$ cat src/rtl/uart_bus_arbiter.sv
// Two-master Wishbone arbiter in front of a single UART slave. It grants round-robin,
// locks the bus for the whole master cycle and times out slaves that never ACK.
module uart_bus_arbiter #(
  parameter int ADDR_WIDTH = 32,
  parameter int DATA_WIDTH = 32,
  parameter int TIMEOUT    = 255
) (
  input  logic                  i_CLK,
  input  logic                  i_RSTN,
  input  logic                  i_M0_CYC,
  input  logic                  i_M0_STB,
  input  logic                  i_M0_WE,
  input  logic [ADDR_WIDTH-1:0] i_M0_ADDR,
  input  logic [DATA_WIDTH-1:0] i_M0_DATA,
  input  logic [3:0]            i_M0_SEL,
  output logic [DATA_WIDTH-1:0] o_M0_DATA,
  output logic                  o_M0_ACK,
  output logic                  o_M0_ERR,
  input  logic                  i_M1_CYC,
  input  logic                  i_M1_STB,
  input  logic                  i_M1_WE,
  input  logic [ADDR_WIDTH-1:0] i_M1_ADDR,
  input  logic [DATA_WIDTH-1:0] i_M1_DATA,
  input  logic [3:0]            i_M1_SEL,
  output logic [DATA_WIDTH-1:0] o_M1_DATA,
  output logic                  o_M1_ACK,
  output logic                  o_M1_ERR,
  output logic                  o_S_CYC,
  output logic                  o_S_STB,
  output logic                  o_S_WE,
  output logic [ADDR_WIDTH-1:0] o_S_ADDR,
  output logic [DATA_WIDTH-1:0] o_S_DATA,
  output logic [3:0]            o_S_SEL,
  input  logic [DATA_WIDTH-1:0] i_S_DATA,
  input  logic                  i_S_ACK,
  output logic [1:0]            o_GNT,
  output logic [7:0]            o_ERR_CNT
);

  typedef enum logic [1:0] {IDLE = 2'd0, GNT0 = 2'd1, GNT1 = 2'd2} state_t;

  localparam logic [15:0] WAIT_LIMIT = 16'(TIMEOUT - 1);

  state_t                state, state_nxt;
  logic                  last_gnt;
  logic [15:0]           wait_cnt;
  logic [7:0]            err_cnt;
  logic                  req0, req1;
  logic                  g_cyc, g_stb, g_we;
  logic [ADDR_WIDTH-1:0] g_addr;
  logic [DATA_WIDTH-1:0] g_data;
  logic [3:0]            g_sel;
  logic                  timeout;

  function automatic logic [7:0] sat_inc8(input logic [7:0] v);
    return (v == 8'hFF) ? v : v + 8'd1;
  endfunction

  assign req0 = i_M0_CYC & i_M0_STB;
  assign req1 = i_M1_CYC & i_M1_STB;

  // last_gnt resets to master 1 so that master 0 wins the first tie
  always_ff @(posedge i_CLK or negedge i_RSTN) begin
    if (!i_RSTN) begin
      state    <= IDLE;
      last_gnt <= 1'b1;
    end else begin
      state <= state_nxt;
      if (state == GNT0 && !i_M0_CYC) last_gnt <= 1'b0;
      if (state == GNT1 && !i_M1_CYC) last_gnt <= 1'b1;
    end
  end

  always_comb begin
    state_nxt = state;
    case (state)
      IDLE: begin
        if (req0 && req1) state_nxt = last_gnt ? GNT0 : GNT1;
        else if (req0)    state_nxt = GNT0;
        else if (req1)    state_nxt = GNT1;
      end
      GNT0:    if (!i_M0_CYC) state_nxt = IDLE;
      GNT1:    if (!i_M1_CYC) state_nxt = IDLE;
      default: state_nxt = IDLE;
    endcase
  end

  always_comb begin
    g_cyc  = 1'b0;
    g_stb  = 1'b0;
    g_we   = 1'b0;
    g_addr = '0;
    g_data = '0;
    g_sel  = '0;
    if (state == GNT0) begin
      g_cyc = i_M0_CYC; g_stb = i_M0_STB; g_we = i_M0_WE;
      g_addr = i_M0_ADDR; g_data = i_M0_DATA; g_sel = i_M0_SEL;
    end else if (state == GNT1) begin
      g_cyc = i_M1_CYC; g_stb = i_M1_STB; g_we = i_M1_WE;
      g_addr = i_M1_ADDR; g_data = i_M1_DATA; g_sel = i_M1_SEL;
    end
  end

  // ACK in the limit cycle suppresses the timeout
  assign timeout = g_stb && !i_S_ACK && (wait_cnt == WAIT_LIMIT);

  always_comb begin
    o_S_CYC   = g_cyc;
    o_S_STB   = g_stb & ~timeout;
    o_S_WE    = g_we;
    o_S_ADDR  = g_addr;
    o_S_DATA  = g_data;
    o_S_SEL   = g_sel;
    o_M0_ACK  = i_S_ACK & (state == GNT0);
    o_M1_ACK  = i_S_ACK & (state == GNT1);
    o_M0_ERR  = timeout & (state == GNT0);
    o_M1_ERR  = timeout & (state == GNT1);
    o_M0_DATA = (state == GNT0) ? i_S_DATA : '0;
    o_M1_DATA = (state == GNT1) ? i_S_DATA : '0;
    o_GNT     = {state == GNT1, state == GNT0};
    o_ERR_CNT = err_cnt;
  end

  always_ff @(posedge i_CLK or negedge i_RSTN) begin
    if (!i_RSTN) begin
      wait_cnt <= '0;
      err_cnt  <= '0;
    end else begin
      if (state == IDLE || i_S_ACK || !g_stb || timeout) wait_cnt <= '0;
      else                                               wait_cnt <= wait_cnt + 16'd1;
      if (timeout) err_cnt <= sat_inc8(err_cnt);
    end
  end

endmodule

$ cat config.mk
export PLATFORM = ihp-sg13g2
export DESIGN_NAME = uart_bus_arbiter
export DESIGN_NICKNAME = d
export VERILOG_FILES = /design/src/rtl/uart_bus_arbiter.sv
export SDC_FILE = /design/constraint.sdc
export NUM_CORES = 1
export LEC_CHECK = 0
export ABC_AREA = 1
export BUFFER_PORTS_ARGS = -buffer_cell sg13g2_buf_2
export CAP_MARGIN = 20
export CORE_ASPECT_RATIO = 1.2
export CORE_MARGIN = 20
export CORE_UTILIZATION = 35
export DETAILED_ROUTE_END_ITERATION = 10
export PLACE_DENSITY = 0.9
export SLEW_MARGIN = 20
export SYNTH_ARGS = -nofsm -noshare
export SYNTH_HDL_FRONTEND = slang
export SYNTH_SLANG_ARGS = --single-unit
export TNS_END_PERCENT = 50
$ cat constraint.sdc
create_clock -name i_CLK -period 1.3 [get_ports i_CLK]
set_clock_uncertainty 0.2 [all_clocks]
set_input_delay 0.065 -clock i_CLK [delete_from_list [all_inputs] [get_ports i_CLK]]
set_output_delay 0.065 -clock i_CLK [all_outputs]
set_load 0.02 [all_outputs]
; ---- Word level (Yosys, flattened, before mapping)
; Index checks and enable logic that the tools add are counted.
; Widths: inputs -> output; s select.
[totals]
input_bits = 177
out_inout_bits = 149
reg_bits = 27
[classes]
muxes = 24
reduce_logical = 16
bitwise = 9
addsub = 2
eq_ne = 7
[ops]
columns = op, n
row1 = $mux 32, 6
row2 = $add 16x1->16 const B, 1
row3 = $eq 16x8->1 const B, 1
row4 = $mux 16, 1
row5 = $mux 2, 6
row6 = $add 8x1->8 const B, 1
row7 = $eq 8x8->1 const B, 1
row8 = $mux 1, 8
row9 = $mux 4, 2
row10 = $and 1x1->1, 7
row11 = $pmux 2 s3, 1
row12 = $logic_and 1x1->1, 5
row13 = $logic_not 1->1, 4
row14 = $ne 2x2->1 const B, 2
row15 = $ne 4x4->1 const B, 1
row16 = $logic_or 1x1->1, 3
row17 = $reduce_and 3->1, 1
row18 = $eq 2x1->1 const B, 1
row19 = $eq 2x2->1 const B, 1
row20 = $logic_not 2->1, 1
row21 = $not 1->1, 2
row22 = $reduce_and 2->1, 1
row23 = $reduce_bool 2->1, 1

; ---- Longest topological paths before layout
; Gate-level depths: netlist of run 1.
[depth]
ltp_word = 7
mapped_depth = 10

; ---- Worst setup path after synthesis of run 1
; No wires, ideal clock.
[synth_timing]
path_kind = register to register
from = reg err_cnt[0], in the netlist o_ERR_CNT[0]
to = reg err_cnt[6], in the netlist o_ERR_CNT[6]
arrival_ns = 1.078
stages_incl_launch_ff = 11
path_buffers = 2
setup_slack_ns = -0.105
setup_ns = 0.127
cell_sequence = dfrbpq_1 -> nand3_1 -> nor2b_1 -> nand2_1 -> nor2_1 -> nand3_1 -> nand3_1 -> buf_2 -> buf_8 -> nand2_1 -> o21ai_1
[synth_between]
elab_chain_len = 3
word_cells_on_any_way = 4
classes_between = 1 x add/sub / 1 x eq/ne / 1 x bitwise / 1 x reduce/logical
[synth_rtl]
columns = item, line_no
row1 = from (decl), 47  ; logic [7:0] err_cnt;
row2 = from (signal assigned), 131  ; if (timeout) err_cnt <= sat_inc8(err_cnt);
row3 = branches (longest 3 deep; another with $add 8x1->8), n/a
; Parallel ways; which one is timed is not known.
; A chain may end at the register's enable or synchronous reset.

; ---- Worst setup path in the final report of run 1
[layout_timing]
from = reg wait_cnt[1]
to = reg wait_cnt[14]
[layout_between]
elab_chain_len = 4
word_cells_on_any_way = 5
classes_between = 1 x add/sub / 1 x eq/ne / 1 x mux / 2 x reduce/logical
[layout_rtl]
columns = item, line_no
row1 = from (decl), 46  ; logic [15:0] wait_cnt;
row2 = from (signal assigned), 130  ; else wait_cnt <= wait_cnt + 16'd1;
row3 = branches (longest 3 deep; another with $add 16x1->16), n/a
row4 = $mux 16 *, 129  ; if (state == IDLE || i_S_ACK || !g_stb || timeout) wait_cnt <= '0;
; Every way passes the cells marked *.

==> out/results.ini, run 1 <==
[sta]
setup_viol=98
hold_ws_ns=0.0286
slew_violations=0
rsz0062_at_grt=true
final.period_utilization=1.17
worst_pin_slew_ns=0.217
post-route-min-period_ns=1.52
max_slew_margin=0.913
drv_fanout=0
hold_violations=0
fmax_mhz=659
setup_ws_ns=-0.216

[outcome]
outcome=finished with violations
violations=negative setup slack

[place]
io_buffers=325
hpwl_mm=19.7
placed_cells=868
gp_congestion=0.677

[cts]
numCtsBuffers=5
cts_sinks=27
cts_buffer_depth=2
h-tree-depth=2
clkLatencyLatePin_ns=0.20
cts_root_buf=buf_4
clkTransAtPathRegs_ns=0.05
cts_tree=built

[detailed_routing]
routed_wl_mm=25.3
wire_per_inst_um=27.7
route.detailed.drc=0
first_pass_iters=4
drt-vias-per-instance=5.27
drt_iter0_drc=364
antenna_left=0
num_vias=4815

[floorplanning]
placementRows=33
io_pins=326
fp.dieH_um=168
die_area_mm2=0.0248
die_width_um=147
tap_cells=0
core_mm2=0.0133
initial_utilization=0.362

[logic_synthesis]
synth-seq-cells=27
synth_cell_type_count=25
syn_nets=666
avgSynthCellArea_um2=9.83
seq_area_frac_synth=0.275
yosysWarnings=1
netlist_area_mm2=0.00481
synth_cells=489

[setup_path]
endpoint_kind=flop
crit_arrival_ns=1.39
required_ns=1.17
crit_chain=buf_1, buf_8, nand2_2, nor3_2, nand4_1, buf_2, nor3_2, buf_1, inv_2, a21oi_1
cp-start-kind=flop
crit_fanout=4
crit_path_top_delay_cell=dfrbpq_2
path_class=reg -> reg
crit_path_max_incr_delay_ns=0.19

[min_path]
min_path_type=in -> reg

[layout]
syn_to_final_growth_pct=106
instances_no_fill=913
layout_commonest_cell=buf_2
final_cell_mix=buf_2, inv_1, nand2_1
diodes=0
nets=1091
layout-drive-gt1-share=0.515

[global_routing]
antenna_found_initial=0
first_global_vias=4239
grt-ovfl-total=0
grt_pass1_wl_mm=32.1
grt_max_degree=9
track_usage=0.120

[pwr]
power_density_mw_per_mm2=616
p_leak_nw=324
irDropWorstVdd_v=0.0141

[flow_run]
cap_violations=0

## final timing paths
check                                  from            to  slack (ns)  depth (start not counted)
max in group asynchronous            i_RSTN      state[0]        0.34                          3
worst min-delay path               i_M0_STB      state[1]        0.03                          6
min in group asynchronous            i_RSTN  wait_cnt[12]        0.27                          2
worst min register to register     last_gnt      last_gnt        0.10                          2
worst max-delay path            wait_cnt[1]  wait_cnt[14]       -0.22                         10
worst max register to register  wait_cnt[1]  wait_cnt[14]       -0.22                         10
## logic make-up after synthesis
logic type / after synthesis / synth area share
AO/OA/AOI/OAI: 84 / 0.160
buffers and inverters: 151 / 0.186
flip-flops: 27 / 0.275
AND/OR/NAND/NOR: 219 / 0.355
XOR/XNOR: 8 / 0.0242
## flip-flops by register name, summed over array words and instances (netlist names)
| name | flops |
|---|---|
| last_gnt | 1 |
| o_ERR_CNT | 8 |
| state | 2 |
| wait_cnt | 16 |
## final cells by class
class                   instances  area, µm²
clock buffers                   5       72.6
flip-flops and latches         27       1330
repair buffers                443       4900
inverters                     126        733
fillers                       568       3390
clock inverters                 1       5.44
multi-input cells             311       2860
## synthesized netlist by cell type
cell	number	area [µm²]
nor2_2	1	10.9
xor2_1	3	43.5
and2_1	1	9.07
buf_2	2	18.1
nand4_1	3	32.7
o21ai_1	80	726
a21oi_1	2	18.1
nand2_1	86	624
a21o_1	1	12.7
nor2_1	91	660
nor2b_2	2	25.4
nor3_1	13	118
nand3_1	10	90.7
dfrbpq_1	27	1320
nand2_2	4	43.5
buf_4	1	14.5
buf_8	1	23.6
nor2b_1	4	36.3
nor3_2	2	32.7
inv_1	125	680
nor4_1	2	21.8
a22oi_1	1	10.8
buf_1	21	152
xnor2_1	5	72.6
inv_2	1	7.26
## report_power, final
group	internal (W)	total, W	switching (W)
Combinational	0.00229	0.00458	0.00229
Sequential	0.00118	0.00120	0.0000194
Clock	0.000145	0.000320	0.000176
## metal layers
metal / wire, µm / global-route usage / up-vias
Metal3: 9660 / 0.173 / 302
Metal1: - / - / 2328
Metal2: 13600 / 0.321 / 2181
Metal5: 56 / 0.00115 / -
Metal4: 1990 / 0.00242 / 4
## critical path, delay by kind of cell, from the launching register on
kind	cells	cell delay (ns)
flops	1	0.19
compound gates	1	0.08
simple gates	4	0.47
buf+inv	5	0.44
## metrics by stage
step                cell area (µm²)  TNS (ns)  total power [W]   util  setup WS [ns]
floorplan                      4820   -0.0423          0.00277      -        -0.0128
global placement               8220    -0.232          0.00428  0.618        -0.0392
detailed placement             8220    -0.238          0.00430  0.618        -0.0302
CTS                            8840     -3.39          0.00514  0.665         -0.133
global route                   9910    -14.40          0.00637  0.745         -0.302
finish                         9910     -6.12          0.00611  0.745         -0.216
## what timing repair did
item / in CTS / in global routing
setup buffers: 7 / 28
hold buffers: 6 / 0
hold endpoints to repair: 7 / 0
resized for setup: 64 / 115
pin swaps: 13 / 36
endpoints found under the setup margin: 149 / 161
No activity file was read; power rests on OpenSTA's default activity.
==> run 2, diff against run 1 <==
--- a/config.mk
+++ b/config.mk
@@ -9,3 +9,3 @@
 export BUFFER_PORTS_ARGS = -buffer_cell sg13g2_buf_2
-export CAP_MARGIN = 20
+export CAP_MARGIN = 10
 export CORE_ASPECT_RATIO = 1.2
==> constraint.sdc (replaced) <==
create_clock -name i_CLK -period 1.3 [get_ports i_CLK]
set_clock_uncertainty 0.2 [all_clocks]
set_input_delay 0 -clock i_CLK [delete_from_list [all_inputs] [get_ports i_CLK]]
set_output_delay 0 -clock i_CLK [all_outputs]
set_load 0.02 [all_outputs]
==> run 2 against run 1 <==
  * The run still ends with negative setup slack unresolved
  * Sequential power barely moved
  * Total power down 18%
  * First-iteration DRC count fell by 20%
  * Critical endpoint is now o_S_STB
  * Largest cell class unchanged
  * Highest routed layer is now Metal4
==> out/results.ini, run 2 (synthesized netlist as in run 1, its figures left out) <==
[outcome]
outcome=finished with violations
violations=negative setup slack

[setup_path]
crit_path_max_incr_delay_ns=0.21
cp.depth=9
crit_arrival_ns=1.24
worstPathBufferInverterCount=4
crit_fanout=3
path_class=reg -> out
endpoint_kind=output pin
crit_family=simple AND/OR/NAND/NOR gates
crit_path_top_delay_cell=dfrbpq_2
crit_chain=nor2_1, nand4_1, nor4_2, buf_2, nand2_2, buf_2, inv_4, nor2_2, buf_8
cp-start-kind=flop
crit_top_cell=buf_2
r2r_cells=8
required_ns=1.10

[detailed_routing]
drt_iter0_drc=292
routed_wl_mm=23.3
first_pass_iters=4
drt-vias-per-instance=5.06
antenna_left=0
num_vias=4473
route.detailed.drc=0
wire_per_inst_um=26.3

[min_path]
min_path_type=in -> out
hold_depth=4

[cts]
clkLatencyLatePin_ns=0.20
cts_root_buf=buf_4
cts_sinks=27
h-tree-depth=2
numCtsBuffers=5
clkTransAtPathRegs_ns=0.05
cts_buffer_depth=2
cts_tree=built

[place]
gp_congestion=0.677
hpwl_mm=19.3
io_buffers=325

[floorplanning]
initial_utilization=0.362
core_mm2=0.0133
die_area_mm2=0.0248
die_width_um=147
placementRows=33
io_pins=326
tap_cells=0
fp.dieH_um=168

[sta]
slew_violations=0
hold_violations=0
drv_fanout=0
final.period_utilization=1.11
post-route-min-period_ns=1.44
worst_pin_slew_ns=0.212
hold_ws_ns=0.0226
max_slew_margin=0.915
fmax_mhz=695
setup_ws_ns=-0.139
setup_viol=28
rsz0062_at_grt=true

[global_routing]
grt_max_degree=9
grt_pass1_wl_mm=31.4
grt-ovfl-total=0
track_usage=0.117
first_global_vias=4088
antenna_found_initial=0

[layout]
layout-drive-gt1-share=0.502
multi_input_area_mm2=0.00280
diodes=0
top_register=wait_cnt
nets=1060
final_cell_mix=buf_2, inv_1, o21ai_1
nFillCells=664
ff_latch_area_mm2=0.00135
syn_to_final_growth_pct=87.7
largest_reg_flops=16
layout_commonest_cell=buf_2

[pwr]
p_leak_nw=348
p_total_w=0.00499
power_density_mw_per_mm2=553
irDropWorstVdd_v=0.00793

[flow_run]
cap_violations=0

-- run 2: changes by cell type in the layout (fill, tap and decap cells not counted), moves of 4 or more --
cell      change
buf_1        -16
nor2_1       +26
nor2_2       -26
dfrbpq_2      +7
buf_16       -15
nor3_2        +4
dfrbpq_1      -7
nor3_1        -4
-- run 2: path summary, 6_finish.rpt --
check | startpoint | endpoint | slack [ns]
max in group asynchronous | i_RSTN | o_ERR_CNT[3] | 0.40
min in group asynchronous | i_RSTN | wait_cnt[12] | 0.21
min reg2reg | last_gnt | last_gnt | 0.10
min | i_S_DATA[17] | o_M0_DATA[17] | 0.02
max | wait_cnt[9] | o_S_STB | -0.14
max reg2reg | wait_cnt[2] | wait_cnt[12] | -0.13
-- run 2: power by group --
part | switching [W] | total, W | internal [W]
Combinational | 0.00202 | 0.00344 | 0.00142
Clock | 0.000180 | 0.000342 | 0.000162
Sequential | 0.0000252 | 0.00121 | 0.00119
-- run 2: metrics by stage --
step / util / setup slack, ns / area [µm²] / setup TNS [ns] / instances
2_1_floorplan: - / -0.0128 / 4820 / -0.0423 / 489
3_3_place_gp: 0.608 / 0.0357 / 8080 / 0 / 849
3_5_place_dp: 0.608 / -0.00545 / 8080 / -0.00894 / 849
4_1_cts: 0.644 / -0.0740 / 8560 / -0.272 / 870
5_1_grt: 0.679 / -0.220 / 9030 / -8.51 / 884
6_report: 0.679 / -0.139 / 9030 / -2.12 / 884
-- run 2: worst min-delay path, stage by stage --
cell    delay (ns)
buf_2         0.06
inv_1         0.05
nor2_2        0.04
buf_4         0.08
-- run 2: final cells by class --
class / instances / share of cell area
multi-input cells: 311 / 0.311
repair buffers: 412 / 0.452
flip-flops and latches: 27 / 0.149
clock inverters: 1 / 0.000603
inverters: 126 / 0.0778
clock buffers: 7 / 0.00965
-- run 2: routing by layer --
metal | vias up | wire, µm | GRT usage | part of all wire
Metal3 | 187 | 8980 | 0.162 | 0.39
Metal5 | - | 0 | 0 | 0
Metal2 | 2030 | 12800 | 0.325 | 0.55
Metal4 | 0 | 1450 | 0.00261 | 0.062
Metal1 | 2256 | - | - | -
-- run 2: what timing repair did --
action                                  in CTS  in global routing
hold endpoints to repair                    15                  0
endpoints found under the setup margin     125                147
resized for setup                           49                 63
pin swaps                                    4                 14
setup buffers                                6                 15
hold buffers                                 7                  0
